This run uses the ASAP7 PDK with modified .lib files. The gates' delay, capacitance and power values were changed, so the results differ from those of the original ASAP7. The other PDK files (.lef, .gds, wire RC) are unchanged.

<file path="src/rtl/baccarat_pkg.sv">
// Shared baccarat types and helpers: card encoding and card-to-value mapping.
package baccarat_pkg;

    typedef logic [3:0] card_t;

    localparam card_t CARD_EMPTY = 4'd0;
    localparam card_t CARD_KING  = 4'd13;

    // Baccarat point value: A..9 count face value, 10/J/Q/K and empty count 0.
    function automatic logic [3:0] card_value(input card_t c);
        if (c >= 4'd1 && c <= 4'd9)
            return c;
        else
            return 4'd0;
    endfunction

endpackage

</file>
<file path="src/rtl/hand_score.sv">
// Combinational hand score: sum of three card values modulo 10.
module hand_score
    import baccarat_pkg::*;
(
    input  card_t       card1,
    input  card_t       card2,
    input  card_t       card3,
    output logic [3:0]  score
);

    logic [4:0] sum;
    logic [4:0] sum_mod;

    // Max sum is 27, so 5 bits hold it without overflow.
    always_comb begin
        sum     = {1'b0, card_value(card1)} + {1'b0, card_value(card2)}
                + {1'b0, card_value(card3)};
        sum_mod = sum % 5'd10;
        score   = sum_mod[3:0];
    end

endmodule

</file>
<file path="src/rtl/hand_datapath.sv">
// Card-holding datapath: six card registers, two hand scorers and
// saturating win/loss/tie tallies sampled once per completed round.
module hand_datapath
    import baccarat_pkg::*;
#(
    parameter int TALLY_W = 8
) (
    input  logic               slow_clock,
    input  logic               reset,
    input  logic [3:0]         new_card,
    input  logic               load_pcard1,
    input  logic               load_pcard2,
    input  logic               load_pcard3,
    input  logic               load_dcard1,
    input  logic               load_dcard2,
    input  logic               load_dcard3,
    input  logic               new_round,
    input  logic               player_win_light,
    input  logic               dealer_win_light,
    output logic [3:0]         pcard1,
    output logic [3:0]         pcard2,
    output logic [3:0]         pcard3,
    output logic [3:0]         dcard1,
    output logic [3:0]         dcard2,
    output logic [3:0]         dcard3,
    output logic [3:0]         pscore,
    output logic [3:0]         dscore,
    output logic [TALLY_W-1:0] player_tally,
    output logic [TALLY_W-1:0] dealer_tally,
    output logic [TALLY_W-1:0] tie_tally
);

    localparam logic [TALLY_W-1:0] TALLY_ONE = {{(TALLY_W-1){1'b0}}, 1'b1};
    localparam logic [TALLY_W-1:0] TALLY_MAX = {TALLY_W{1'b1}};

    // Index order: player 1..3, then dealer 1..3.
    card_t      card_q [6];
    card_t      card_d [6];
    logic [5:0] load;
    card_t      card_in;

    logic [1:0]         lights;
    logic [1:0]         prev_result_q, prev_result_d;
    logic               round_done;
    logic [TALLY_W-1:0] player_q, player_d;
    logic [TALLY_W-1:0] dealer_q, dealer_d;
    logic [TALLY_W-1:0] tie_q, tie_d;

    assign load   = {load_dcard3, load_dcard2, load_dcard1,
                     load_pcard3, load_pcard2, load_pcard1};
    assign lights = {player_win_light, dealer_win_light};

    // Sanitize the incoming card; out-of-range codes are stored as empty.
    always_comb begin
        card_in = CARD_EMPTY;
        if (new_card >= 4'd1 && new_card <= CARD_KING)
            card_in = new_card;
    end

    // Next card state: new_round clears everything and beats any load.
    always_comb begin
        for (int i = 0; i < 6; i++) begin
            card_d[i] = card_q[i];
            if (new_round)
                card_d[i] = CARD_EMPTY;
            else if (load[i])
                card_d[i] = card_in;
        end
    end

    // Card register bank.
    always_ff @(posedge slow_clock or posedge reset) begin
        if (reset) begin
            for (int i = 0; i < 6; i++) card_q[i] <= CARD_EMPTY;
        end else begin
            for (int i = 0; i < 6; i++) card_q[i] <= card_d[i];
        end
    end

    // Round completion on the 00 -> non-zero light transition; saturating counts.
    always_comb begin
        round_done    = (prev_result_q == 2'b00) && (lights != 2'b00);
        prev_result_d = new_round ? 2'b00 : lights;
        player_d      = player_q;
        dealer_d      = dealer_q;
        tie_d         = tie_q;
        if (round_done) begin
            case (lights)
                2'b10:   if (player_q != TALLY_MAX) player_d = player_q + TALLY_ONE;
                2'b01:   if (dealer_q != TALLY_MAX) dealer_d = dealer_q + TALLY_ONE;
                2'b11:   if (tie_q    != TALLY_MAX) tie_d    = tie_q    + TALLY_ONE;
                default: ;
            endcase
        end
    end

    // Edge detector and tally registers.
    always_ff @(posedge slow_clock or posedge reset) begin
        if (reset) begin
            prev_result_q <= 2'b00;
            player_q      <= '0;
            dealer_q      <= '0;
            tie_q         <= '0;
        end else begin
            prev_result_q <= prev_result_d;
            player_q      <= player_d;
            dealer_q      <= dealer_d;
            tie_q         <= tie_d;
        end
    end

    hand_score u_pscore (
        .card1 (card_q[0]),
        .card2 (card_q[1]),
        .card3 (card_q[2]),
        .score (pscore)
    );

    hand_score u_dscore (
        .card1 (card_q[3]),
        .card2 (card_q[4]),
        .card3 (card_q[5]),
        .score (dscore)
    );

    assign pcard1       = card_q[0];
    assign pcard2       = card_q[1];
    assign pcard3       = card_q[2];
    assign dcard1       = card_q[3];
    assign dcard2       = card_q[4];
    assign dcard3       = card_q[5];
    assign player_tally = player_q;
    assign dealer_tally = dealer_q;
    assign tie_tally    = tie_q;

endmodule

</file>
<file path="config.mk">
export PLATFORM = asap7
export DESIGN_NAME = hand_datapath
export DESIGN_NICKNAME = d
export VERILOG_FILES = /design/src/rtl/baccarat_pkg.sv /design/src/rtl/hand_score.sv /design/src/rtl/hand_datapath.sv
export SDC_FILE = /design/constraint.sdc
export NUM_CORES = 1
export LEC_CHECK = 0
export BUFFER_PORTS_ARGS = -buffer_cell BUFx2_ASAP7_75t_R
export CAP_MARGIN = 20
export CORE_UTILIZATION = 39
export CORNER = TC
export CTS_CLUSTER_DIAMETER = 25
export DETAILED_ROUTE_END_ITERATION = 10
export GPL_TIMING_DRIVEN = 0
export PLACE_DENSITY = 0.71
export SLEW_MARGIN = 20
export SYNTH_ARGS = -nofsm -noshare
export SYNTH_HDL_FRONTEND = slang
export SYNTH_SLANG_ARGS = --single-unit
export TC_NLDM_LIB_FILES = /design/modified/asap7sc7p5t_AO_RVT_TT_nldm_211120.lib /design/modified/asap7sc7p5t_INVBUF_RVT_TT_nldm_220122.lib /design/modified/asap7sc7p5t_OA_RVT_TT_nldm_211120.lib /design/modified/asap7sc7p5t_SIMPLE_RVT_TT_nldm_211120.lib /design/modified/asap7sc7p5t_SEQ_RVT_TT_nldm_220123.lib
</file>
<file path="constraint.sdc">
# times in ps, capacitances in fF
create_clock -name slow_clock -period 600 [get_ports slow_clock]
set_input_delay 30 -clock slow_clock [delete_from_list [all_inputs] [get_ports slow_clock]]
set_output_delay 30 -clock slow_clock [all_outputs]
set_load 1 [all_outputs]
</file>
<file path="asap7_excerpts/config.mk">
# Some lines of asap7/config.mk
# The design's config.mk overrides what is set with ?=.
export DONT_USE_CELLS          = *x1p*_ASAP7* *xp*_ASAP7*
export DONT_USE_CELLS          += SDF* ICG*
export IO_PLACER_H             ?= M4
export IO_PLACER_V             ?= M5
export MIN_ROUTING_LAYER       ?= M2
export MIN_CLK_ROUTING_LAYER   ?= M4
export MAX_ROUTING_LAYER       ?= M7
</file>
<file path="asap7_excerpts/tech.lef">
# Some lines of asap7/lef/asap7_tech_1x_201209.lef
LAYER M1
  TYPE ROUTING ;
  DIRECTION VERTICAL ;
  PITCH 0.036 ;
  WIDTH 0.018 ;
END M1
LAYER M2
  TYPE ROUTING ;
  DIRECTION HORIZONTAL ;
  WIDTH 0.018 ;
  PITCH 0.045 0.036 ;
END M2
LAYER M3
  TYPE ROUTING ;
  DIRECTION VERTICAL ;
  PITCH 0.036 ;
  WIDTH 0.018 ;
END M3
LAYER M4
  TYPE ROUTING ;
  DIRECTION HORIZONTAL ;
  PITCH 0.048 ;
  WIDTH 0.024 ;
END M4
LAYER M5
  TYPE ROUTING ;
  DIRECTION VERTICAL ;
  PITCH 0.048 ;
  WIDTH 0.024 ;
END M5
LAYER M6
  TYPE ROUTING ;
  DIRECTION HORIZONTAL ;
  PITCH 0.064 ;
  WIDTH 0.032 ;
END M6
LAYER M7
  TYPE ROUTING ;
  DIRECTION VERTICAL ;
  PITCH 0.064 ;
  WIDTH 0.032 ;
  TYPE ROUTING ;
  DIRECTION VERTICAL ;
END M7
# Some lines of asap7/lef/asap7sc7p5t_28_R_1x_220121a.lef
SITE asap7sc7p5t
  CLASS CORE ;
  SIZE 0.054 BY 0.270 ;
END asap7sc7p5t
</file>
<file path="asap7_excerpts/setRC.tcl">
# Some lines of asap7/setRC.tcl
# kohm/um and fF/um, for estimates until the routed wires are extracted.
set_layer_rc -layer M2 -resistance 4.62311E-02 -capacitance 1.84542E-01
set_layer_rc -layer M3 -resistance 3.63251E-02 -capacitance 1.53955E-01
set_layer_rc -layer M4 -resistance 2.03083E-02 -capacitance 1.89434E-01
set_layer_rc -layer M5 -resistance 1.93005E-02 -capacitance 1.71593E-01
set_layer_rc -layer M6 -resistance 1.18619E-02 -capacitance 1.76146E-01
set_layer_rc -layer M7 -resistance 1.25311E-02 -capacitance 1.47030E-01
set_wire_rc -signal -resistance 3.23151E-02 -capacitance 1.73323E-01
set_wire_rc -clock -resistance 5.13971E-02 -capacitance 1.44549E-01
</file>
<file path="asap7_excerpts/modified/cells.lib">
/* modified .lib (not the original values) */
/* Excerpt of the modified library that the flow read. It holds, for a selection of cell families,
   the type with the most instances after synthesis of the first run. Some cells of the worst setup
   path after synthesis of the first run are included. Some of that path's arcs have their delay
   table, with only the index points near the path's slews and loads. Of an arc's conditions, only
   those that set its delay on the path are kept. Further tables are examples, with their first few
   index points only. Units and nominal conditions, the same in each file, are given once. Other
   cells, attributes and tables are omitted. */
/* /design/modified/asap7sc7p5t_AO_RVT_TT_nldm_211120.lib (modified) */
library (asap7sc7p5t_AO_RVT_TT_nldm_211120) {
  delay_model : table_lookup;
  capacitive_load_unit (1,ff);
  leakage_power_unit : "1pW";
  time_unit : "1ps";
  voltage_unit : "1V";
  nom_voltage : 0.7;
  lu_table_template (delay_template_7x7_x1) {
    variable_1 : input_net_transition;
    variable_2 : total_output_net_capacitance;
  }
  cell (AO21x1_ASAP7_75t_R) {
    area : 0.08748;
    leakage_power () {
      value : 101.92;
    }
    pin (Y) {
      direction : output;
      function : "(A1 * A2) + (B)";
    }
    pin (A1) {
      direction : input;
      capacitance : 0.695031;
    }
    pin (A2) {
      direction : input;
      capacitance : 0.712525;
    }
    pin (B) {
      direction : input;
      capacitance : 0.713421;
    }
  }
  cell (AO32x2_ASAP7_75t_R) {
    area : 0.13122;
    pin (Y) {
      direction : output;
      function : "(A1 * A2 * A3) + (B1 * B2)";
      timing () {
        related_pin : "B2";
        timing_sense : positive_unate;
        timing_type : combinational;
        when : "(A1 * A2 * !A3 * B1)";
        cell_rise (delay_template_7x7_x1) {
          index_1 ("5, 10, 20");
          index_2 ("1.44, 2.88");
          values ( \
            "43.4223, 50.3003", \
            "45.216, 52.1014", \
            "48.7136, 55.5901" \
          );
        }
      }
    }
    pin (A1) {
      direction : input;
      capacitance : 0.635499;
    }
    pin (A2) {
      direction : input;
      capacitance : 0.52082;
    }
    pin (A3) {
      direction : input;
      capacitance : 0.579994;
    }
    pin (B1) {
      direction : input;
      capacitance : 0.55558;
    }
    pin (B2) {
      direction : input;
      capacitance : 0.50168;
    }
  }
}
/* /design/modified/asap7sc7p5t_INVBUF_RVT_TT_nldm_220122.lib (modified) */
library (asap7sc7p5t_INVBUF_RVT_TT_nldm_211120) {
  lu_table_template (delay_template_7x7_x1) {
    variable_1 : input_net_transition;
    variable_2 : total_output_net_capacitance;
  }
  power_lut_template (power_template_7x7_x1) {
    variable_1 : input_transition_time;
    variable_2 : total_output_net_capacitance;
  }
  cell (BUFx2_ASAP7_75t_R) {
    area : 0.0729;
    leakage_power () {
      value : 73.67;
    }
    pin (Y) {
      direction : output;
      function : "A";
      timing () {
        related_pin : "A";
        timing_sense : positive_unate;
        timing_type : combinational;
        cell_rise (delay_template_7x7_x1) {
          index_1 ("5, 10, 20");
          index_2 ("1.44, 2.88");
          values ( \
            "20.5669, 24.5936", \
            "22.7258, 26.668", \
            "26.6492, 30.618" \
          );
        }
      }
    }
    pin (A) {
      direction : input;
      capacitance : 0.769362;
    }
  }
  cell (INVx1_ASAP7_75t_R) {
    area : 0.04374;
    leakage_power () {
      value : 24.5562;
    }
    pin (Y) {
      direction : output;
      function : "!A";
      timing () {
        related_pin : "A";
        timing_sense : negative_unate;
        timing_type : combinational;
        cell_rise (delay_template_7x7_x1) {
          index_1 ("5, 10, 20");
          index_2 ("0.72, 1.44, 2.88");
          values ( \
            "6.07829, 8.6603, 13.7064", \
            "7.65544, 10.222, 15.2354", \
            "10.202, 13.4364, 18.6248" \
          );
        }
      }
      internal_power () {
        related_pin : "A";
        rise_power (power_template_7x7_x1) {
          index_1 ("5, 10");
          index_2 ("0.72, 1.44");
          values ( \
            "0.121576, 0.124757", \
            "0.116237, 0.119238" \
          );
        }
      }
    }
    pin (A) {
      direction : input;
      capacitance : 0.632327;
    }
  }
}
/* /design/modified/asap7sc7p5t_OA_RVT_TT_nldm_211120.lib (modified) */
library (asap7sc7p5t_OA_RVT_TT_nldm_211120) {
  lu_table_template (delay_template_7x7_x1) {
    variable_1 : input_net_transition;
    variable_2 : total_output_net_capacitance;
  }
  cell (OA21x2_ASAP7_75t_R) {
    area : 0.10206;
    pin (Y) {
      direction : output;
      function : "(A1 * B) + (A2 * B)";
      timing () {
        related_pin : "A2";
        timing_sense : positive_unate;
        timing_type : combinational;
        cell_rise (delay_template_7x7_x1) {
          index_1 ("40, 80");
          index_2 ("1.44, 2.88");
          values ( \
            "35.6357, 40.0328", \
            "43.9006, 48.3312" \
          );
        }
      }
    }
    pin (A1) {
      direction : input;
      capacitance : 0.64898;
    }
    pin (A2) {
      direction : input;
      capacitance : 0.684322;
    }
    pin (B) {
      direction : input;
      capacitance : 0.670005;
    }
  }
  cell (OAI21x1_ASAP7_75t_R) {
    area : 0.11664;
    leakage_power () {
      value : 64.4391;
    }
    pin (Y) {
      direction : output;
      function : "(!A1 * !A2) + (!B)";
    }
    pin (A1) {
      direction : input;
      capacitance : 1.30151;
    }
    pin (A2) {
      direction : input;
      capacitance : 1.11442;
    }
    pin (B) {
      direction : input;
      capacitance : 1.46331;
    }
  }
}
/* /design/modified/asap7sc7p5t_SIMPLE_RVT_TT_nldm_211120.lib (modified) */
library (asap7sc7p5t_SIMPLE_RVT_TT_nldm_211120) {
  lu_table_template (delay_template_7x7_x1) {
    variable_1 : input_net_transition;
    variable_2 : total_output_net_capacitance;
  }
  power_lut_template (power_template_7x7_x1) {
    variable_1 : input_transition_time;
    variable_2 : total_output_net_capacitance;
  }
  cell (AND2x2_ASAP7_75t_R) {
    area : 0.08748;
    leakage_power () {
      value : 104.85;
    }
    pin (Y) {
      direction : output;
      function : "(A * B)";
      timing () {
        related_pin : "A";
        timing_sense : positive_unate;
        timing_type : combinational;
        cell_rise (delay_template_7x7_x1) {
          index_1 ("5, 10, 20");
          index_2 ("1.44, 2.88, 5.76");
          values ( \
            "20.014, 23.7046, 30.1166", \
            "21.2616, 24.941, 31.3777", \
            "23.6393, 27.3124, 33.7327" \
          );
        }
      }
    }
    pin (A) {
      direction : input;
      capacitance : 0.633157;
    }
    pin (B) {
      direction : input;
      capacitance : 0.689482;
    }
  }
  cell (FAx1_ASAP7_75t_R) {
    area : 0.20412;
    leakage_power () {
      value : 101.851;
    }
    pin (CON) {
      direction : output;
      function : "(!A * !B) + (!A * !CI) + (!B * !CI)";
    }
    pin (SN) {
      direction : output;
      function : "(A * B * !CI) + (A * !B * CI) + (!A * B * CI) + (!A * !B * !CI)";
      timing () {
        related_pin : "B";
        timing_sense : positive_unate;
        timing_type : combinational;
        when : "(A * !CI)";
        cell_fall (delay_template_7x7_x1) {
          index_1 ("10, 20, 40, 80");
          index_2 ("2.88, 5.76, 11.52");
          values ( \
            "73.0513, 122.271, 220.493", \
            "75.5564, 124.857, 223.145", \
            "80.3465, 129.758, 228.151", \
            "89.7578, 139.385, 238.006" \
          );
        }
      }
    }
    pin (A) {
      direction : input;
      capacitance : 2.11927;
    }
    pin (B) {
      direction : input;
      capacitance : 2.31618;
    }
    pin (CI) {
      direction : input;
      capacitance : 1.73357;
    }
  }
  cell (NAND2x1_ASAP7_75t_R) {
    area : 0.08748;
    leakage_power () {
      value : 69.339;
    }
    pin (Y) {
      direction : output;
      function : "(!A) + (!B)";
      timing () {
        related_pin : "A";
        timing_sense : negative_unate;
        timing_type : combinational;
        cell_rise (delay_template_7x7_x1) {
          index_1 ("5, 10");
          index_2 ("0.72, 1.44");
          values ( \
            "9.96202, 12.8076", \
            "11.6088, 14.5478" \
          );
        }
      }
    }
    pin (A) {
      direction : input;
      capacitance : 1.35655;
    }
    pin (B) {
      direction : input;
      capacitance : 1.35675;
    }
  }
  cell (NOR2x1_ASAP7_75t_R) {
    area : 0.08748;
    leakage_power () {
      value : 45.9552;
    }
    pin (Y) {
      direction : output;
      function : "(!A * !B)";
      timing () {
        related_pin : "A";
        timing_sense : negative_unate;
        timing_type : combinational;
        cell_rise (delay_template_7x7_x1) {
          index_1 ("5, 10");
          index_2 ("0.72, 1.44");
          values ( \
            "9.68598, 12.614", \
            "11.2552, 14.2064" \
          );
        }
      }
    }
    pin (A) {
      direction : input;
      capacitance : 1.35184;
    }
    pin (B) {
      direction : input;
      capacitance : 1.37319;
    }
  }
  cell (OR3x1_ASAP7_75t_R) {
    area : 0.08748;
    leakage_power () {
      value : 62.2355;
    }
    pin (Y) {
      direction : output;
      function : "(A) + (B) + (C)";
      timing () {
        related_pin : "C";
        timing_sense : positive_unate;
        timing_type : combinational;
        cell_fall (delay_template_7x7_x1) {
          index_1 ("40, 80, 160");
          index_2 ("1.44, 2.88");
          values ( \
            "33.4755, 38.6665", \
            "38.2037, 43.5749", \
            "45.2311, 50.899" \
          );
        }
      }
      internal_power () {
        related_pin : "C";
        rise_power (power_template_7x7_x1) {
          index_1 ("5, 10, 20");
          index_2 ("0.72, 1.44, 2.88");
          values ( \
            "0.0888705, 0.0925888, 0.0957968", \
            "0.0855939, 0.089243, 0.0930332", \
            "0.0821833, 0.0850367, 0.088155" \
          );
        }
      }
    }
    pin (A) {
      direction : input;
      capacitance : 0.751216;
    }
    pin (B) {
      direction : input;
      capacitance : 0.702389;
    }
    pin (C) {
      direction : input;
      capacitance : 0.702752;
    }
  }
  cell (TIEHIx1_ASAP7_75t_R) {
    area : 0.04374;
    leakage_power () {
      value : 0.675161;
    }
    pin (H) {
      direction : output;
      function : "1";
    }
  }
  cell (XNOR2x2_ASAP7_75t_R) {
    area : 0.16038;
    leakage_power () {
      value : 175.037;
    }
    pin (Y) {
      direction : output;
      function : "(A * B) + (!A * !B)";
    }
    pin (A) {
      direction : input;
      capacitance : 1.16719;
    }
    pin (B) {
      direction : input;
      capacitance : 1.12842;
    }
  }
  cell (XOR2x2_ASAP7_75t_R) {
    area : 0.16038;
    pin (Y) {
      direction : output;
      function : "(A * !B) + (!A * B)";
      timing () {
        related_pin : "B";
        timing_sense : negative_unate;
        timing_type : combinational;
        when : "A";
        cell_rise (delay_template_7x7_x1) {
          index_1 ("40, 80");
          index_2 ("5.76, 11.52");
          values ( \
            "82.5842, 100.696", \
            "95.3032, 113.497" \
          );
        }
      }
    }
    pin (A) {
      direction : input;
      capacitance : 1.105;
    }
    pin (B) {
      direction : input;
      capacitance : 1.16644;
    }
  }
}
/* /design/modified/asap7sc7p5t_SEQ_RVT_TT_nldm_220123.lib (modified) */
library (asap7sc7p5t_SEQ_RVT_TT_nldm_220123) {
  lu_table_template (delay_template_7x7) {
    variable_1 : input_net_transition;
    variable_2 : total_output_net_capacitance;
  }
  power_lut_template (passive_power_template_7x1) {
    variable_1 : input_transition_time;
  }
  cell (DFFASRHQNx1_ASAP7_75t_R) {
    area : 0.37908;
    leakage_power () {
      value : 210.645;
    }
    pin (QN) {
      direction : output;
      function : "IQN";
      timing () {
        related_pin : "CLK";
        timing_sense : non_unate;
        timing_type : rising_edge;
        cell_fall (delay_template_7x7) {
          index_1 ("5, 10");
          index_2 ("2.88, 5.76, 11.52");
          values ( \
            "79.9872, 95.9679, 121.689", \
            "82.045, 98.0257, 123.753" \
          );
        }
      }
    }
    pin (CLK) {
      direction : input;
      capacitance : 0.564737;
      internal_power () {
        when : "(!D * !RESETN * !SETN * !QN)";
        rise_power (passive_power_template_7x1) {
          index_1 ("5, 10, 20");
          values ( \
            "0.240313, 0.237697, 0.233305" \
          );
        }
      }
    }
    pin (D) {
      direction : input;
      capacitance : 0.685248;
    }
    pin (RESETN) {
      direction : input;
      capacitance : 0.902544;
    }
    pin (SETN) {
      direction : input;
      capacitance : 1.31693;
    }
    ff (IQN,IQNN) {
      clear : "!SETN";
      clocked_on : "CLK";
      next_state : "!D";
      preset : "!RESETN";
    }
  }
}
</file>
The following results are with the modified .lib, not the original.
# --- Use of the excerpt's cells after synthesis of the first run ---
synth_cells_by_type:
  columns: ["cell", "count", "area_um2"]
  rows:
  - ["INVx1", 67, 2.931]
  - ["DFFASRHQNx1", 50, 18.954]
  - ["OR3x1", 36, 3.149]
  - ["AND2x2", 26, 2.274]
  - ["OAI21x1", 22, 2.566]
  - ["AO21x1", 16, 1.400]
  - ["XNOR2x2", 15, 2.406]
  - ["OA21x2", 12, 1.225]
  - ["FAx1", 10, 2.041]
  - ["NOR2x1", 9, 0.787]
  - ["NAND2x1", 8, 0.700]
  - ["XOR2x2", 3, 0.481]
  - ["BUFx2", 2, 0.146]
  - ["AO32x2", 1, 0.131]
  - ["TIEHIx1", 1, 0.044]
  - ["other types (14)", 46, 5.263]
  - ["all cells", 324, 44.498]

# --- Worst setup path after synthesis of the first run, arc by arc ---
# OpenSTA, ideal clock, no wires.
synth_path_start:
  path_kind: "reg-to-output"
  launch_clk_at_ps: 0.0
synth_arcs:
  columns: ["cell", "arc", "edge_in_out", "input_transition_ps", "output_load_fF", "arc_delay_ps"]
  rows:
  - ["DFFASRHQNx1", "CLK->QN", "rise->fall", 0.0, 4.18, 85.1]
  - ["OR3x1", "C->Y", "fall->fall", 55.2, 2.32, 38.5]
  - ["FAx1", "B->SN", "fall->fall", 20.2, 3.19, 81.0]
  - ["XOR2x1", "A->Y", "fall->fall", 63.0, 2.56, 61.3]
  - ["XOR2x2", "B->Y", "fall->rise", 50.8, 10.15, 99.8]
  - ["OA21x2", "A2->Y", "rise->rise", 76.4, 0.50, 40.3]
  - ["AO32x2", "B2->Y", "rise->rise", 12.1, 1.00, 43.8]
synth_capture:
  arrival_time_ps: 449.7
  required_time_ps: 570.0
  setup_slack_ps: 120.3

The following results are with the modified .lib, not the original.
==> qor.yml, run 1 <==
synth_top_area_share_pct: 42.6
drc: 0
outcome: "completed"
syn_to_final_growth_pct: 27.4
place_area_um2: 54.4
yosys-top-cells-area: "DFFASRHQNx1 (43%), OR3x1 (7.1%), INVx1 (6.6%)"
crit_top_cell: "XOR2x2"
grt-ovfl-total: 0
grt_pass1_wl_um: 1400
async_flop_share_pct: 100
synth_most_common_cell: "INVx1"
start_util_pct: 39.7
grt_start_max_net_pins: 25
cts_buffers: 5
cp_cell_sequence: "OR3x1 > FAx1 > XOR2x2 > XOR2x2 > NAND2x2 > AO32x2 > BUFx2"
nets: 497
setup_slack_ps: 21.5
grtUsageTotal_pct: 6.46
synth.distinct_cells: 29
crit_fanout: 7
via_count: 3282
netlist.top_cell.by_area: "DFFASRHQNx1"
fin_skew_ps: 4.61
final.period_utilization_pct: 96.4
yosys_register_bits: 50
ys.flop_type: "DFFASRHQNx1"
place_congestion: 0.540
setup_tns_ps: 0
syn_inst: 324
place_hpwl_um: 677
cts_tree: "done"
rsz0062_at_grt: "false"
crit_arrival_ps: 548
crit_slowest_cell: "DFFASRHQNx1"
worst_ep_required_time_ps: 570
fmaxAchievable_mhz: 1730
detail_route.wl_per_cell_um: 1.54
critPathKind: "reg2out"
via_per_inst: 5.97
die_h_um: 12.7
dp_slack_ps: 70.9
setup_violations: 0
endpoint_kind: "output port"
syn_area_per_cell_um2: 0.137
final_util_pct: 50.6
max_slew_margin_pct: 63.6
firstDrtPassIters: 3
antenna-diode-count: 0
worst_slew_pin_slew_ps: 117
slew_violations: 0
std_cell_rows: 39
synth_commonest_cells: "INVx1 (67), DFFASRHQNx1 (50), OR3x1 (36)"
slowest_delay_ps: 101
io_buffers: 69
period_minus_slack_ps: 578
nFillCells: 586
cap_violations: 0
cts_max_level: 2
drive_above_1_share_pct: 35.6
clk_latency_ps: 73
antenna_left: 0
hold_viol: 0
core_um2: 112
postLayoutCellArea_um2: 56.7
path_clk_slew_ps: 35
synth_warnings: 1
total_power_uw: 342
ir_drop_mv: 1.70
power_per_cell_area_nw_per_um2: 6040
synth_seq_area_share_pct: 42.6
die-area_um2: 161
p_leak_nw: 24.6
die_x_um: 12.7
root_buffer: "BUFx4"
grt_pass1_vias: 3196
clk_path_buf_depth: 2
cp-start-kind: "register"
synth.cell_area_um2: 44.5
hp-class: "in2async"
drt_iter0_markers: 39
pin_count: 71
detail_route.wirelength_um: 845
clkSinkCount: 50
==> logic make-up (layout without fill, tap and decap cells) <==
kind of cell             Yosys count  after routing  synth area share [%]
XOR/XNOR                          20             20                  7.27
other                              1             50                0.0983
AO/OA/AOI/OAI                     58             58                  14.1
AND/OR/NAND/NOR                  116            116                  24.4
flip-flops                        50             50                  42.6
adder cells (fa/ha/maj)           10             10                  4.59
buffers and inverters             69            168                  6.91
==> power breakdown <==
group	total (mW)	leakage (nW)	internal, mW	switching (mW)
clock	0.0514	0.347	0.0177	0.0336
combinational	0.162	18.2	0.0789	0.0828
sequential	0.129	6.06	0.0976	0.0314
total	0.342	24.6	0.194	0.148
==> placed cells by master (no fill, tap or decap), types with 2 or more instances in the layout <==
master,count
OAI21x1,22
BUFx3,7
DFFASRHQNx1,50
TIEHIx1,50
NOR3x1,2
FAx1,10
OR5x1,3
AND2x2,26
NAND3x1,3
NAND2x1,8
XOR2x2,4
AND4x1,3
XNOR2x2,15
AOI21x1,5
OR2x2,7
NOR2x1,9
OR4x1,10
BUFx4,5
OA21x2,12
BUFx6f,2
OR3x1,36
AND3x1,7
AO21x1,15
BUFx2,84
INVx1,68
==> critical path, delay by kind of cell (launching register included) <==
family | cells | cell delay, ps
AND/OR/NAND/NOR | 2 | 60
buffers and inverters | 1 | 27
adder cells (fa/ha/maj) | 1 | 63
XOR/XNOR | 2 | 159
AO/OA/AOI/OAI | 1 | 63
flip-flops | 1 | 101
==> final timing paths <==
path | end | cells past startpoint | slack [ps] | startpoint
hold / removal | dealer_tally[6]$_DFFE_PP0P_ | 4 | 3 | reset
min in group slow_clock | dcard2[0]$_DFFE_PP0P_ | 4 | 3 | load_dcard2
setup / recovery | pscore[2] | 7 | 22 | pcard3[3]$_DFFE_PP0P_
max in group asynchronous | pcard1[2]$_DFFE_PP0P_ | 6 | 478 | reset
hold reg to reg | dealer_tally[7]$_DFFE_PP0P_ | 1 | 72 | dealer_tally[7]$_DFFE_PP0P_
setup reg to reg | player_tally[2]$_DFFE_PP0P_ | 5 | 280 | player_tally[3]$_DFFE_PP0P_
==> metal layers <==
metal / wire [µm] / track usage [%] / share of wire [%]
M2: 319 / 14.3 / 38
M3: 415 / 13.2 / 49
M4: 95 / 3.12 / 11
M5: 14 / 1.06 / 1.7
M6: 0 / 0 / 0
M7: 0 / 0 / 0
==> state kept, by name (all words and copies together) (netlist names) <==
register / count
tie_tally: 8
dcard3: 4
prev_result_q: 2
player_tally: 8
pcard3: 4
pcard2: 4
pcard1: 4
dcard1: 4
dcard2: 4
dealer_tally: 8
==> area by class of cell <==
type,count,area [µm²],share of cell area [%]
Sequential cell,50,19.0,33.4
Timing Repair Buffer,92,7.14,12.6
Tie cell,50,2.19,3.86
Buffer,2,0.146,0.257
Clock buffer,5,0.510,0.900
Clock inverter,2,0.0875,0.154
Tap cell,78,2.27,4.01
Inverter,67,2.95,5.20
Multi-Input combinational cell,204,22.4,39.6
==> stage by stage <==
step | hold slack (ps) | cells
floorplan | 34.6 | 373
finish | 2.62 | 550
detailed placement | 45.8 | 522
CTS | 1.92 | 548
global placement | 61.8 | 520
global route | 1.89 | 550
==> what timing repair did <==
item / in CTS / in global routing
hold buffers: 14 / 0
resized for setup: 1 / 2
setup buffers: 5 / 2
endpoints found under the setup margin: 3 / 3
pin swaps: 4 / 9
endpoints found under the hold margin: 35 / 0
Note: power is estimated with default switching activity, not from simulation.
==> run 2, diff against run 1 <==
--- a/config.mk
+++ b/config.mk
@@ -5,6 +5,7 @@
 export SDC_FILE = /design/constraint.sdc
 export NUM_CORES = 1
 export LEC_CHECK = 0
+export ABC_AREA = 1
 export BUFFER_PORTS_ARGS = -buffer_cell BUFx2_ASAP7_75t_R
 export CAP_MARGIN = 20
 export CORE_UTILIZATION = 39
@@ -18,3 +19,4 @@
 export SYNTH_HDL_FRONTEND = slang
 export SYNTH_SLANG_ARGS = --single-unit
 export TC_NLDM_LIB_FILES = /design/modified/asap7sc7p5t_AO_RVT_TT_nldm_211120.lib /design/modified/asap7sc7p5t_INVBUF_RVT_TT_nldm_220122.lib /design/modified/asap7sc7p5t_OA_RVT_TT_nldm_211120.lib /design/modified/asap7sc7p5t_SIMPLE_RVT_TT_nldm_211120.lib /design/modified/asap7sc7p5t_SEQ_RVT_TT_nldm_220123.lib
+export TNS_END_PERCENT = 20
The following results are with the modified .lib, not the original.
==> qor.yml, run 2 <==
outcome: "completed"  # unchanged
path_clk_slew_ps: 36  # was 35 ps
detail_route.wirelength_um: 912  # was 845 µm
die_x_um: 13.1  # was 12.7 µm
final.period_utilization_pct: 96.7  # was 96.4%
crit_fanout: 4  # was 7
core_um2: 120  # was 112 µm²
mostFrequentLayoutCells: "BUFx2 (98), INVx1 (76), OR3x1 (62)"  # was BUFx2 (84), INVx1 (68), DFFASRHQNx1 (50), TIEHIx1 (50), OR3x1 (36)
nFillCells: 677  # was 586
ir_drop_mv: 2.00  # was 1.70 mV
crit_slowest_cell: "DFFASRHQNx1"  # unchanged
cts_buffers: 5  # unchanged
hold_path_depth: 4
dr_wl_m4_um: 58  # was 95 µm
p_clk_share_pct: 16.5  # was 15.0%
grt_start_max_net_pins: 25  # unchanged
cap_violations: 0  # unchanged
endpoint_kind: "output port"  # unchanged
via_per_inst: 5.87  # was 5.97
crit_arrival_ps: 550  # was 548 ps
cts_tree: "done"  # unchanged
start_util_pct: 40.5  # was 39.7%
critical_path.n_buffers_inverters: 5  # was 1
netSwitchingFraction_pct: 43.9  # was 43.2%
drc: 0  # unchanged
internal-power_uw: 187  # was 194 µW
fmaxAchievable_mhz: 1720  # was 1730 MHz
yosys_register_bits: 50  # unchanged
worst_ep_required_time_ps: 570  # about the same
cp.depth: 12  # was 7
power_per_cell_area_nw_per_um2: 5430  # was 6040 nW/µm²
firstDrtPassIters: 3  # unchanged
worst_slew_pin_slew_ps: 90.4  # was 117 ps
io_buffers: 70  # was 69
drive_above_1_share_pct: 31.8  # was 35.6%
m2_usage_pct: 14.1  # was 14.3%
clkSinkCount: 50  # unchanged
rsz0062_at_grt: "true"  # was false
place_congestion: 0.526  # was 0.540
ys.flop_type: "DFFASRHQNx1"  # unchanged
detail_route.wl_per_cell_um: 1.50  # was 1.54 µm
yosys-top-cells-area: "DFFASRHQNx1 (39%), OAI21x1 (13%), OR3x1 (11%)"  # was DFFASRHQNx1 (43%), OR3x1 (7.1%), INVx1 (6.6%)
p_leak_nw: 27.2  # was 24.6 nW
async_flop_share_pct: 100  # unchanged
die_h_um: 13.1  # was 12.7 µm
hold_viol: 0  # unchanged
grt_pass1_vias: 3382  # was 3196
clk_latency_ps: 76  # was 73 ps
std_cell_rows: 40  # was 39
reg2reg_setup_slack_ps: 225  # was 280 ps
syn_to_final_growth_pct: 27.1  # was 27.4%
die-area_um2: 173  # was 161 µm²
clk_path_buf_depth: 2  # unchanged
m2_length_um: 343  # was 319 µm
cp_top_family: "adder cells"  # was XOR/XNOR gates
pin_count: 71  # unchanged
setup_violations: 0  # unchanged
dr_wl_m3_um: 480  # was 415 µm
grt_util_m3_pct: 13.8  # was 13.2%
netlist.top_cell.by_area: "DFFASRHQNx1"  # unchanged
max_slew_margin_pct: 71.7  # was 63.6%
antenna-diode-count: 0  # unchanged
pwr-share-seq_pct: 36.7  # was 37.7%
syn_area_per_cell_um2: 0.130  # was 0.137 µm²
syn_inst: 371  # was 324
cts_max_level: 2  # unchanged
busiest_layer: "M2"  # unchanged
synth_top_area_share_pct: 39.2  # was 42.6%
power.switching_uw: 146  # was 148 µW
slew_violations: 0  # unchanged
root_buffer: "BUFx4"  # unchanged
postLayoutCellArea_um2: 61.5  # was 56.7 µm²
total_power_uw: 334  # was 342 µW
critPathKind: "reg2out"  # unchanged
drt_iter0_markers: 52  # was 39
place_area_um2: 58.5  # was 54.4 µm²
critical_path.startpoint: "pcard1[3]$_DFFE_PP0P_"  # was pcard3[3]$_DFFE_PP0P_
r2r_start: "player_tally[0]$_DFFE_PP0P_"  # was player_tally[3]$_DFFE_PP0P_
synth_seq_area_share_pct: 39.2  # was 42.6%
grt_pass1_wl_um: 1530  # was 1400 µm
grt-ovfl-total: 0  # unchanged
synth.cell_area_um2: 48.4  # was 44.5 µm²
place_hpwl_um: 728  # was 677 µm
hp-class: "in2reg"  # was in2async
via_count: 3570  # was 3282
final_common_cell: "BUFx2"  # unchanged
nets: 552  # was 497
min_from: "load_dcard3"
period_minus_slack_ps: 580  # was 578 ps
synth_warnings: 1  # unchanged
synth_most_common_cell: "INVx1"  # unchanged
grtUsageTotal_pct: 6.53  # was 6.46%
synth_commonest_cells: "INVx1 (82), OR3x1 (62), OAI21x1 (52)"  # was INVx1 (67), DFFASRHQNx1 (50), OR3x1 (36)
cp-start-kind: "register"  # unchanged
antenna_left: 0  # unchanged
slowest_delay_ps: 91  # was 101 ps
cp_cell_sequence: "INVx2 > NOR2x2 > FAx1 > NOR2x1 > INVx1 > FAx1 > BUFx3 > INVx2 > NAND3x1 > OA211x2 > NOR2x1 > BUFx2"  # was OR3x1 > FAx1 > XOR2x2 > XOR2x2 > NAND2x2 > AO32x2 > BUFx2
synth.distinct_cells: 25  # was 29
comb_power_share_pct: 46.8  # was 47.3%
use_m4_pct: 1.97  # was 3.12%
ff2ff_path_depth: 7  # was 5
fin_skew_ps: 5.18  # was 4.61 ps
run 2: changes by cell type after synthesis, moves of 5 or more:
cell	previous run	this run
XOR2x2	3	22
OR4x1	10	3
NAND2x1	8	16
AO21x1	16	10
OR3x1	36	62
OA21x2	12	1
BUFx2	2	7
INVx1	67	82
OAI21x1	22	52
AND2x2	26	6
XNOR2x2	15	3
NOR2x1	9	26
run 2: path summary, 6_finish.rpt:
path / endpoint
min: dcard3[2]$_DFFE_PP0P_
min in group asynchronous: dcard2[3]$_DFFE_PP0P_
max reg2reg: player_tally[1]$_DFFE_PP0P_
max: pscore[1]
max in group asynchronous: dealer_tally[1]$_DFFE_PP0P_
min reg2reg: tie_tally[6]$_DFFE_PP0P_
run 2: per-layer routing:
layer  share of wire, %  vias up
M2                   38     1957
M7                    0        -
M4                  6.4       38
M3                   53      170
M6                    0        0
M1                    -     1405
M5                  3.3        0
run 2: timing repair:
action,4_1_cts,5_1_grt
hold endpoints to repair,76,4
gates resized for setup,3,4
setup endpoints to repair,6,3
hold buffers,20,1
pin swaps,2,8
setup buffers,2,5
run 2: area by class of cell:
class | count | area, µm² | share of cell area, %
Clock inverter | 3 | 0.175 | 0.285
Buffer | 8 | 0.656 | 1.07
Inverter | 84 | 3.79 | 6.17
Tap cell | 80 | 2.33 | 3.80
Timing Repair Buffer | 100 | 7.74 | 12.6
Sequential cell | 50 | 19.0 | 30.8
Clock buffer | 5 | 0.510 | 0.830
Multi-Input combinational cell | 228 | 25.1 | 40.9
Tie cell | 50 | 2.19 | 3.56
run 2: per-stage QoR:
stage | setup slack [ps] | util (%) | std cells | TNS, ps | hold slack (ps)
after global routing | -10.7 | 51.4 | 608 | -14.8 | 1.21
final | 20.1 | 51.4 | 608 | 0 | 3.46
after floorplan | 102 | - | 420 | 0 | 34.7
after CTS | -19.3 | 50.9 | 602 | -31.4 | 0.261
after global placement | 54.1 | 48.5 | 570 | 0 | 61.9
after detailed placement | 46.7 | 48.9 | 572 | 0 | 37.2
run 2: power by group through the flow:
stage               sequential, mW  combinational, mW  clock (mW)
CTS                          0.123              0.155      0.0561
global placement             0.125              0.148           0
detailed placement           0.125              0.151           0
floorplan                    0.121              0.111           0
finish                       0.123              0.156      0.0549
global route                 0.125              0.165      0.0589
run 2: cells by family (layout without fill, tap and decap cells):
kind of cell,after synthesis,in the layout,synth area share [%]
XOR/XNOR,25,25,8.29
flip-flops,50,50,39.2
buffers and inverters,92,200,9.01
other,1,50,0.0904
AO/OA/AOI/OAI,67,67,15.6
adder cells (fa/ha/maj),11,11,4.49
AND/OR/NAND/NOR,125,125,23.3
run 2: worst min-delay path, stage by stage:
cell and delay, ps:
BUFx2 16, BUFx2 28, OR3x1 19, OAI21x1 9
==> run 3, diff against run 2 <==
--- a/config.mk
+++ b/config.mk
@@ -5,12 +5,12 @@
 export SDC_FILE = /design/constraint.sdc
 export NUM_CORES = 1
 export LEC_CHECK = 0
-export ABC_AREA = 1
 export BUFFER_PORTS_ARGS = -buffer_cell BUFx2_ASAP7_75t_R
 export CAP_MARGIN = 20
 export CORE_UTILIZATION = 39
 export CORNER = TC
 export CTS_CLUSTER_DIAMETER = 25
+export CTS_CLUSTER_SIZE = 25
 export DETAILED_ROUTE_END_ITERATION = 10
 export GPL_TIMING_DRIVEN = 0
 export PLACE_DENSITY = 0.71
The following results are with the modified .lib, not the original.
==> qor.yml, run 3 (synthesis gave the netlist of run 1 again) <==
critPathKind: "reg2out"  # unchanged
clk_path_buf_depth: 2  # unchanged
antenna_left: 0  # unchanged
clkSinkCount: 50  # unchanged
setup_tns_ps: 0  # unchanged
worst_ep_required_time_ps: 570  # about the same
total_power_uw: 342  # was 334 µW
worst_slew_pin_slew_ps: 117  # was 90.4 ps
drt_iter0_markers: 46  # was 52
via_per_inst: 5.99  # was 5.87
cts_tree: "done"  # unchanged
cts_buffers: 5  # unchanged
syn_to_final_growth_pct: 27.1  # about the same
die_x_um: 12.7  # was 13.1 µm
io_buffers: 69  # was 70
cap_violations: 0  # unchanged
place_congestion: 0.540  # was 0.526
period_minus_slack_ps: 582  # was 580 ps
grt_pass1_vias: 3187  # was 3382
nets: 496  # was 552
std_cell_rows: 39  # was 40
grtUsageTotal_pct: 6.44  # was 6.53%
grt-ovfl-total: 0  # unchanged
hp-class: "in2reg"  # unchanged
postLayoutCellArea_um2: 56.6  # was 61.5 µm²
grt_start_max_net_pins: 25  # unchanged
drive_above_1_share_pct: 35.2  # was 31.8%
p_leak_nw: 24.5  # was 27.2 nW
ir_drop_mv: 1.71  # was 2.00 mV
endpoint_kind: "output port"  # unchanged
path_clk_slew_ps: 35  # was 36 ps
crit_slowest_cell: "DFFASRHQNx1"  # unchanged
fmaxAchievable_mhz: 1720  # about the same
final_util_pct: 50.5  # was 51.4%
die-area_um2: 161  # was 173 µm²
antenna-diode-count: 0  # unchanged
root_buffer: "BUFx4"  # unchanged
hold_viol: 0  # unchanged
place_area_um2: 54.4  # was 58.5 µm²
outcome: "completed"  # unchanged
rsz0062_at_grt: "true"  # unchanged
firstDrtPassIters: 3  # unchanged
slew_violations: 0  # unchanged
slowest_delay_ps: 102  # was 91 ps
grt_pass1_wl_um: 1400  # was 1530 µm
cp-start-kind: "register"  # unchanged
clk_latency_ps: 74  # was 76 ps
start_util_pct: 39.7  # was 40.5%
fin_skew_ps: 4.56  # was 5.18 ps
mostFrequentLayoutCells: "BUFx2 (84), INVx1 (68), DFFASRHQNx1 (50), TIEHIx1 (50), OR3x1 (36)"  # was BUFx2 (98), INVx1 (76), OR3x1 (62)
detail_route.wl_per_cell_um: 1.54  # was 1.50 µm
final_common_cell: "BUFx2"  # unchanged
drc: 0  # unchanged
crit_fanout: 6  # was 4
power_per_cell_area_nw_per_um2: 6040  # was 5430 nW/µm²
cp_cell_sequence: "AND2x2 > FAx1 > BUFx3 > OA31x2 > OAI22x1 > AO21x1 > AOI21x1 > AO21x1 > BUFx3"  # was INVx2 > NOR2x2 > FAx1 > NOR2x1 > INVx1 > FAx1 > BUFx3 > INVx2 > NAND3x1 > OA211x2 > NOR2x1 > BUFx2
cts_max_level: 2  # unchanged
pin_count: 71  # unchanged
max_slew_margin_pct: 63.6  # was 71.7%
place_hpwl_um: 677  # was 728 µm
final.period_utilization_pct: 97.0  # was 96.7%
setup_violations: 0  # unchanged
via_count: 3288  # was 3570
crit_arrival_ps: 552  # was 550 ps
die_h_um: 12.7  # was 13.1 µm
detail_route.wirelength_um: 844  # was 912 µm
core_um2: 112  # was 120 µm²
==> run 3: cell types whose count changed in the layout (fill, tap and decap cells not counted), moves of 8 or more <==
| cell | previous run | this run |
|---|---|---|
| XOR2x2 | 22 | 4 |
| INVx2 | 11 | 1 |
| OR3x1 | 62 | 36 |
| OAI21x1 | 52 | 22 |
| BUFx2 | 98 | 84 |
| AND2x2 | 6 | 26 |
| OA21x2 | 1 | 12 |
| XNOR2x2 | 3 | 15 |
| INVx1 | 76 | 68 |
| NOR2x1 | 25 | 9 |
==> run 3: what timing repair did <==
item | 4_1_cts | 5_1_grt
endpoints found under the hold margin | 35 | 0
setup endpoints to repair | 3 | 5
pin swaps | 3 | 7
setup buffers | 4 | 2
resized for setup | 1 | 1
hold buffers | 14 | 0
==> run 3: area by class of cell <==
class / count / area [µm²]
Fill cell: 588 / 55.4
Multi-Input combinational cell: 204 / 22.4
Sequential cell: 50 / 19.0
Timing Repair Buffer: 91 / 7.06
Inverter: 67 / 2.95
Tap cell: 78 / 2.27
Tie cell: 50 / 2.19
Clock buffer: 5 / 0.510
Buffer: 2 / 0.146
Clock inverter: 2 / 0.0875
==> run 3: worst max-delay path, delay by kind of cell (launching register included) <==
family | cells | cell delay [ps]
compound gates | 5 | 198
fa+ha+maj | 1 | 76
buf+inv | 2 | 62
flops | 1 | 102
simple gates | 1 | 39
==> run 3: power breakdown <==
part	switching [mW]	leakage [nW]	internal, mW
Sequential	0.0314	6.06	0.0976
Combinational	0.0825	18.1	0.0784
Clock	0.0338	0.347	0.0177
Total	0.148	24.5	0.194
==> run 3: worst paths after layout <==
kind,slack (ps),from,depth (start not counted),end
min reg2reg,72,dealer_tally[7]$_DFFE_PP0P_,1,dealer_tally[7]$_DFFE_PP0P_
max,18,dcard1[3]$_DFFE_PP0P_,9,dscore[2]
min,3,load_dcard2,4,dcard2[0]$_DFFE_PP0P_
max reg2reg,279,player_tally[3]$_DFFE_PP0P_,5,player_tally[2]$_DFFE_PP0P_
max in group asynchronous,477,reset,6,pcard1[3]$_DFFE_PP0P_
min in group asynchronous,3,reset,4,dealer_tally[6]$_DFFE_PP0P_
==> run 3: metrics by stage <==
step,setup WS [ps],hold WS [ps],std cells
finish,18.1,2.85,549
global route,-3.56,1.89,549
CTS,-0.0224,1.92,547
detailed placement,70.9,45.8,522
global placement,74.0,61.8,520
floorplan,120,34.6,373
==> run 3: metal layers <==
metal | vias up | routed length (µm) | global-route usage (%)
M6 | 0 | 0 | 0
M5 | 0 | 14 | 1.06
M7 | - | 0 | 0
M3 | 175 | 411 | 13.1
M1 | 1271 | - | -
M4 | 29 | 90 | 3.12
M2 | 1813 | 327 | 14.2
